==> src/rtl/seg_scan_decoder_if.sv <==
// Frame output bus of seg_scan_decoder: one decoded 4-digit frame under a
// valid/ready handshake.
interface seg_scan_decoder_if;
  logic        frame_valid;
  logic        frame_ready;
  logic [15:0] digits_out;
  logic [3:0]  dp_out;
  logic [3:0]  digit_err;

  modport master (
    output frame_valid,
    output digits_out,
    output dp_out,
    output digit_err,
    input  frame_ready
  );

  modport slave (
    input  frame_valid,
    input  digits_out,
    input  dp_out,
    input  digit_err,
    output frame_ready
  );
endinterface

==> src/rtl/seg_scan_decoder.sv <==
// Samples multiplexed 7-segment pins, captures each digit once its pattern has
// settled, decodes it to hex and emits completed 4-digit frames on a handshake.
module seg_scan_decoder #(
  parameter int STABLE_CYCLES   = 2,
  parameter bit SEL_ACTIVE_HIGH = 1'b1,
  parameter bit SEG_ACTIVE_HIGH = 1'b1
) (
  input  logic                       clk,
  input  logic                       rst_n,
  input  logic [7:0]                 seg_in,
  input  logic [3:0]                 sel_in,
  seg_scan_decoder_if.master         frame_if,
  output logic                       overrun
);

  localparam logic [3:0] STABLE_VAL = 4'(STABLE_CYCLES);

  typedef enum logic {
    SLOT_EMPTY = 1'b0,
    SLOT_FULL  = 1'b1
  } slot_state_e;

  logic [11:0] sample_q, sample_d;
  logic [11:0] prev_q, prev_d;
  logic [3:0]  stab_cnt_q, stab_cnt_d;

  logic [3:0]  mask_q, mask_d;
  logic [15:0] stage_nib_q, stage_nib_d;
  logic [3:0]  stage_dp_q, stage_dp_d;
  logic [3:0]  stage_err_q, stage_err_d;

  slot_state_e state_q, state_d;
  logic [15:0] digits_q, digits_d;
  logic [3:0]  dp_q, dp_d;
  logic [3:0]  err_q, err_d;
  logic        overrun_q, overrun_d;

  logic [3:0]  sel_norm;
  logic [7:0]  seg_norm;
  logic        sel_onehot;
  logic        same_sample;
  logic        capture;
  logic        frame_complete;
  logic [4:0]  decoded;

  function automatic logic [4:0] decode_glyph(input logic [6:0] glyph);
    logic [4:0] res;
    case (glyph)
      7'h3F:   res = 5'h00;
      7'h06:   res = 5'h01;
      7'h5B:   res = 5'h02;
      7'h4F:   res = 5'h03;
      7'h66:   res = 5'h04;
      7'h6D:   res = 5'h05;
      7'h7D:   res = 5'h06;
      7'h07:   res = 5'h07;
      7'h7F:   res = 5'h08;
      7'h6F:   res = 5'h09;
      7'h77:   res = 5'h0A;
      7'h7C:   res = 5'h0B;
      7'h39:   res = 5'h0C;
      7'h5E:   res = 5'h0D;
      7'h79:   res = 5'h0E;
      7'h71:   res = 5'h0F;
      default: res = 5'h10;
    endcase
    return res;
  endfunction

  // Comparison is done on the raw registered pins; polarity only matters once
  // the sample is interpreted.
  always_comb begin
    sample_d    = {sel_in, seg_in};
    prev_d      = sample_q;
    sel_norm    = SEL_ACTIVE_HIGH ? sample_q[11:8] : ~sample_q[11:8];
    seg_norm    = SEG_ACTIVE_HIGH ? sample_q[7:0]  : ~sample_q[7:0];
    sel_onehot  = (sel_norm != 4'd0) && ((sel_norm & (sel_norm - 4'd1)) == 4'd0);
    same_sample = (sample_q == prev_q);
    decoded     = decode_glyph(seg_norm[6:0]);

    if (!same_sample) begin
      stab_cnt_d = 4'd1;
    end else if (stab_cnt_q != 4'hF) begin
      stab_cnt_d = stab_cnt_q + 4'd1;
    end else begin
      stab_cnt_d = stab_cnt_q;
    end

    // A saturated count that already sits at the threshold must not recapture.
    capture = sel_onehot && (stab_cnt_d == STABLE_VAL) &&
              (!same_sample || (stab_cnt_q != STABLE_VAL));
  end

  always_comb begin
    frame_complete = (mask_q == 4'hF);
    mask_d         = (frame_complete ? 4'd0 : mask_q) | (capture ? sel_norm : 4'd0);
    stage_nib_d    = stage_nib_q;
    stage_dp_d     = stage_dp_q;
    stage_err_d    = stage_err_q;
    for (int i = 0; i < 4; i++) begin
      if (capture && sel_norm[i]) begin
        stage_nib_d[4*i +: 4] = decoded[3:0];
        stage_dp_d[i]         = seg_norm[7];
        stage_err_d[i]        = decoded[4];
      end
    end
  end

  // A completed frame is accepted when the slot is empty or being drained in
  // the same cycle; otherwise it is dropped and flagged.
  always_comb begin
    state_d   = state_q;
    digits_d  = digits_q;
    dp_d      = dp_q;
    err_d     = err_q;
    overrun_d = overrun_q;
    case (state_q)
      SLOT_EMPTY: begin
        if (frame_complete) begin
          digits_d = stage_nib_q;
          dp_d     = stage_dp_q;
          err_d    = stage_err_q;
          state_d  = SLOT_FULL;
        end
      end
      SLOT_FULL: begin
        if (frame_complete) begin
          if (frame_if.frame_ready) begin
            digits_d = stage_nib_q;
            dp_d     = stage_dp_q;
            err_d    = stage_err_q;
          end else begin
            overrun_d = 1'b1;
          end
        end else if (frame_if.frame_ready) begin
          state_d = SLOT_EMPTY;
        end
      end
    endcase
  end

  always_ff @(posedge clk) begin
    if (!rst_n) begin
      sample_q    <= '0;
      prev_q      <= '0;
      stab_cnt_q  <= '0;
      mask_q      <= '0;
      stage_nib_q <= '0;
      stage_dp_q  <= '0;
      stage_err_q <= '0;
      state_q     <= SLOT_EMPTY;
      digits_q    <= '0;
      dp_q        <= '0;
      err_q       <= '0;
      overrun_q   <= 1'b0;
    end else begin
      sample_q    <= sample_d;
      prev_q      <= prev_d;
      stab_cnt_q  <= stab_cnt_d;
      mask_q      <= mask_d;
      stage_nib_q <= stage_nib_d;
      stage_dp_q  <= stage_dp_d;
      stage_err_q <= stage_err_d;
      state_q     <= state_d;
      digits_q    <= digits_d;
      dp_q        <= dp_d;
      err_q       <= err_d;
      overrun_q   <= overrun_d;
    end
  end

  assign frame_if.frame_valid = (state_q == SLOT_FULL);
  assign frame_if.digits_out  = digits_q;
  assign frame_if.dp_out      = dp_q;
  assign frame_if.digit_err   = err_q;
  assign overrun              = overrun_q;

endmodule
==> src/flat_wrapper.sv <==
// flat-port wrapper written by rule: the top's interface ports become plain ports
module seg_scan_decoder_flat 
#(
  parameter int STABLE_CYCLES   = 2,
  parameter bit SEL_ACTIVE_HIGH = 1'b1,
  parameter bit SEG_ACTIVE_HIGH = 1'b1
)
  (clk, rst_n, seg_in, sel_in, overrun, frame_if_frame_valid, frame_if_digits_out, frame_if_dp_out, frame_if_digit_err, frame_if_frame_ready);
  seg_scan_decoder_if frame_if_i ();
  input  logic clk;
  input  logic rst_n;
  input  logic [7:0] seg_in;
  input  logic [3:0] sel_in;
  output logic overrun;
  output wire logic [$bits(frame_if_i.frame_valid)-1:0] frame_if_frame_valid;
  output wire logic [$bits(frame_if_i.digits_out)-1:0] frame_if_digits_out;
  output wire logic [$bits(frame_if_i.dp_out)-1:0] frame_if_dp_out;
  output wire logic [$bits(frame_if_i.digit_err)-1:0] frame_if_digit_err;
  input wire logic [$bits(frame_if_i.frame_ready)-1:0] frame_if_frame_ready;
  assign frame_if_frame_valid = frame_if_i.frame_valid;
  assign frame_if_digits_out = frame_if_i.digits_out;
  assign frame_if_dp_out = frame_if_i.dp_out;
  assign frame_if_digit_err = frame_if_i.digit_err;
  assign frame_if_i.frame_ready = frame_if_frame_ready;
  seg_scan_decoder #(.STABLE_CYCLES(STABLE_CYCLES), .SEL_ACTIVE_HIGH(SEL_ACTIVE_HIGH), .SEG_ACTIVE_HIGH(SEG_ACTIVE_HIGH)) u_core (.clk(clk), .rst_n(rst_n), .seg_in(seg_in), .sel_in(sel_in), .frame_if(frame_if_i), .overrun(overrun));
endmodule
==> config.mk <==
export PLATFORM = asap7
export DESIGN_NAME = seg_scan_decoder_flat
export DESIGN_NICKNAME = d
export VERILOG_FILES = /design/src/rtl/seg_scan_decoder_if.sv /design/src/rtl/seg_scan_decoder.sv /design/src/flat_wrapper.sv
export SDC_FILE = /design/constraint.sdc
export NUM_CORES = 1
export LEC_CHECK = 0
export BUFFER_PORTS_ARGS = -buffer_cell BUFx3_ASAP7_75t_R
export CAP_MARGIN = 20
export CELL_PAD_IN_SITES_DETAIL_PLACEMENT = 1
export CELL_PAD_IN_SITES_GLOBAL_PLACEMENT = 1
export CORE_UTILIZATION = 40
export CORNER = TC
export DETAILED_ROUTE_END_ITERATION = 10
export GPL_ROUTABILITY_DRIVEN = 0
export HOLD_SLACK_MARGIN = 10.0
export PLACE_DENSITY = 0.73
export SYNTH_ARGS = -nofsm -noshare
export SYNTH_HDL_FRONTEND = slang
export SYNTH_SLANG_ARGS = --single-unit
export TNS_END_PERCENT = 20
==> constraint.sdc <==
# times in ps, capacitances in fF
create_clock -name clk -period 370 [get_ports clk]
set_input_delay 111 -clock clk [delete_from_list [all_inputs] [get_ports clk]]
set_output_delay 111 -clock clk [all_outputs]
set_load 2 [all_outputs]
==> results.cfg <==
[routing]
first_pass_iters = 3
drc = 0
postRouteAntennaNets = 0
wl_m3_um = 430
wl_per_cell_um = 1.712
drt-m2-wl_um = 392
vias = 3252
drt-initial-drc-count = 90
avgViaCountPerCell = 6.194
routed_wl_um = 899
wl_m4_um = 44

[synthesis]
synth_comb_area_leader = simple AND/OR/NAND/NOR gates
synth_area_per_cell_um2 = 0.1328
ys_seq_area_frac = 0.4559
synth_area_um2 = 52.44
synth_cells = 395
synth_nets = 410
synth_warnings = 1
synth_compound_area_frac = 0.1518
ys_ff_latch = 82
synthAdderAreaFrac = 0
synthXorXnorAreaFrac = 0.04921
synthSimpleGateAreaFrac = 0.2452
synth.distinct_cells = 25

[power_and_ir_drop]
peakVddDrop_mv = 3.169
leakage_nw = 58.61
power_density_nw_per_um2 = 8701

[global_routing]
track_usage = 0.06475
grt_overflow_total = 0
grt_pass1_vias = 3214
grt_max_degree = 49
grt_pass1_wl_um = 1481

[sta]
worst_slew_pin_slew_ps = 104.4
hold_viol_final = 0
fin_skew_ps = 4.224
fin_crit_sh = 0.8766
drv_slew = 0
rsz0062_at_grt = no
setup_viol = 0
max_freq_ghz = 3.083
min_period_ps = 324.3
slew_headroom = 0.6738
timing.setup.tns_ps = 0

[cts]
numCtsBuffers = 9
insertion_delay_ps = 65
cts_setup_buffers = 0
cts_max_path_buffers = 2
cts-resized-gates = 0
clock_sinks = 82
hold_buffers = 0
clkTransAtPathRegs_ps = 26
h-tree-depth = 3
ctsRootBufferMaster = BUFx4
cts_tree = done

[layout]
fin_util = 0.4628
mostFrequentLayoutCell = DFFHQNx1
stdcell_count = 525
nFillCells = 833
syn_to_final_growth_pct = 14.01
layout.nets = 451
final_cell_mix = DFFHQNx1 (82), INVx1 (64), BUFx3 (53), OA211x2 (52), NAND2x1 (48)
diodes = 0
drive_above_1_share = 0.3946

[floorplanning]
dieHeight_um = 13.45
ios = 41
core_um2 = 129.2
die_x_um = 13.45
num_rows = 42
start_util = 0.4059
die_area_um2 = 180.9

[worst_setup_path]
cp_slowest_cell = OR3x1
cp_max_fo = 11
crit_start = u_core.prev_d[2]$_SDFF_PN0_
r2r-start = u_core.prev_d[2]$_SDFF_PN0_
reg2reg_depth = 6
required_ps = 423
start_kind = flop
crit_type = flop to flop
cpPeakStageDelay_ps = 66
crit_chain = XOR2x1 > OR4x1 > OR4x2 > OR3x1 > NAND2x1 > OA211x2
end_kind = flop
critPathArrivalTime_ps = 377

[worst_hold_path]
hold_depth = 2
hp-class = primary input to flop
holdCritStartpoint = seg_in[6]

[flow_run]
drv_cap = 0

[outcome]
outcome = completed

[placed_design]
dpl.hpwl_um = 634.5
place_inst = 509
port_buffers = 40
worst max-delay path, delay by kind of cell (launching register included):
family | cells | cell delay (ps)
flops | 1 | 63
simple gates | 4 | 184
compound gates | 1 | 29
xor+xnor | 1 | 31
area by class of cell:
cell class              instances  area (um2)  share of cell area
multi-input cells             225       23.40              0.3914
well taps                      84       2.449             0.04097
clock inverters                 2      0.2187            0.003658
repair buffers                 54       4.782             0.07998
inverters                      64       2.799             0.04682
clock buffers                  14       2.231             0.03731
flip-flops and latches         82       23.91              0.3999
registers in the layout, indices dropped and copies added (netlist names):
name and flops:
u_core.frame_if.digits_out 16, u_core.stage_err_q 4, u_core.overrun 1, u_core.stage_nib_q 16
u_core.frame_if.digit_err 4, u_core.stage_dp_q 4, u_core.frame_if.frame_valid 1, u_core.prev_q 12
u_core.stab_cnt_q 4, u_core.mask_q 4, u_core.frame_if.dp_out 4, u_core.prev_d 12
worst paths after layout:
path	end	slack [ps]
worst max register to register	u_core.stage_nib_q[9]$_SDFFE_PN0P_	46
worst min register to register	u_core.stab_cnt_q[3]$_SDFF_PN0_	63
worst max-delay path	u_core.stage_nib_q[9]$_SDFFE_PN0P_	46
worst min-delay path	u_core.prev_d[6]$_SDFF_PN0_	59
stage by stage:
stage	hold slack (ps)	area (um2)	power (mW)	worst slack, ps
global placement	62.77	57.34	0.3127	53.18
finish	59.33	59.79	0.5202	45.67
detailed placement	64.11	57.34	0.3132	47.26
global route	52.59	59.79	0.5342	34.01
floorplan	57.99	52.44	0.3063	59.61
CTS	56.36	59.79	0.5239	46.08
layer usage:
layer,GRT usage,share of wire
M2,0.1432,0.44
M4,0.02108,0.049
M3,0.1231,0.48
M5,0.03063,0.036
M6,0,0
M7,0,0
power breakdown:
group	internal, mW	leakage [nW]	switching (mW)	total, mW
clock	0.122	3.37	0.0963	0.218
sequential	0.263	18.1	0.00253	0.266
combinational	0.0182	37.1	0.0179	0.0361
total	0.403	58.6	0.117	0.520
Yosys cell counts (all sizes together):
cell type	number	area share
DFFHQN	82	0.46
INV	64	0.053
OA211	52	0.12
NAND2	48	0.080
BUF	24	0.044
AND2	23	0.038
OR3	17	0.028
OR4	16	0.032
XOR2	16	0.049
NOR2	15	0.029
AND3	12	0.020
OA21	7	0.014
AO21	5	0.0083
AND4	3	0.0058
AND5	3	0.0067
AOI21	2	0.0044
OAI21	2	0.0044
AO22	1	0.0025
NOR3	1	0.0031
OAI22	1	0.0028
OR2	1	0.0017
cell families after synthesis:
logic type	Yosys count
buf+inv	88
xor+xnor	16
simple gates	139
compound gates	70
flops	82
(Power assumes the default switching activity.)
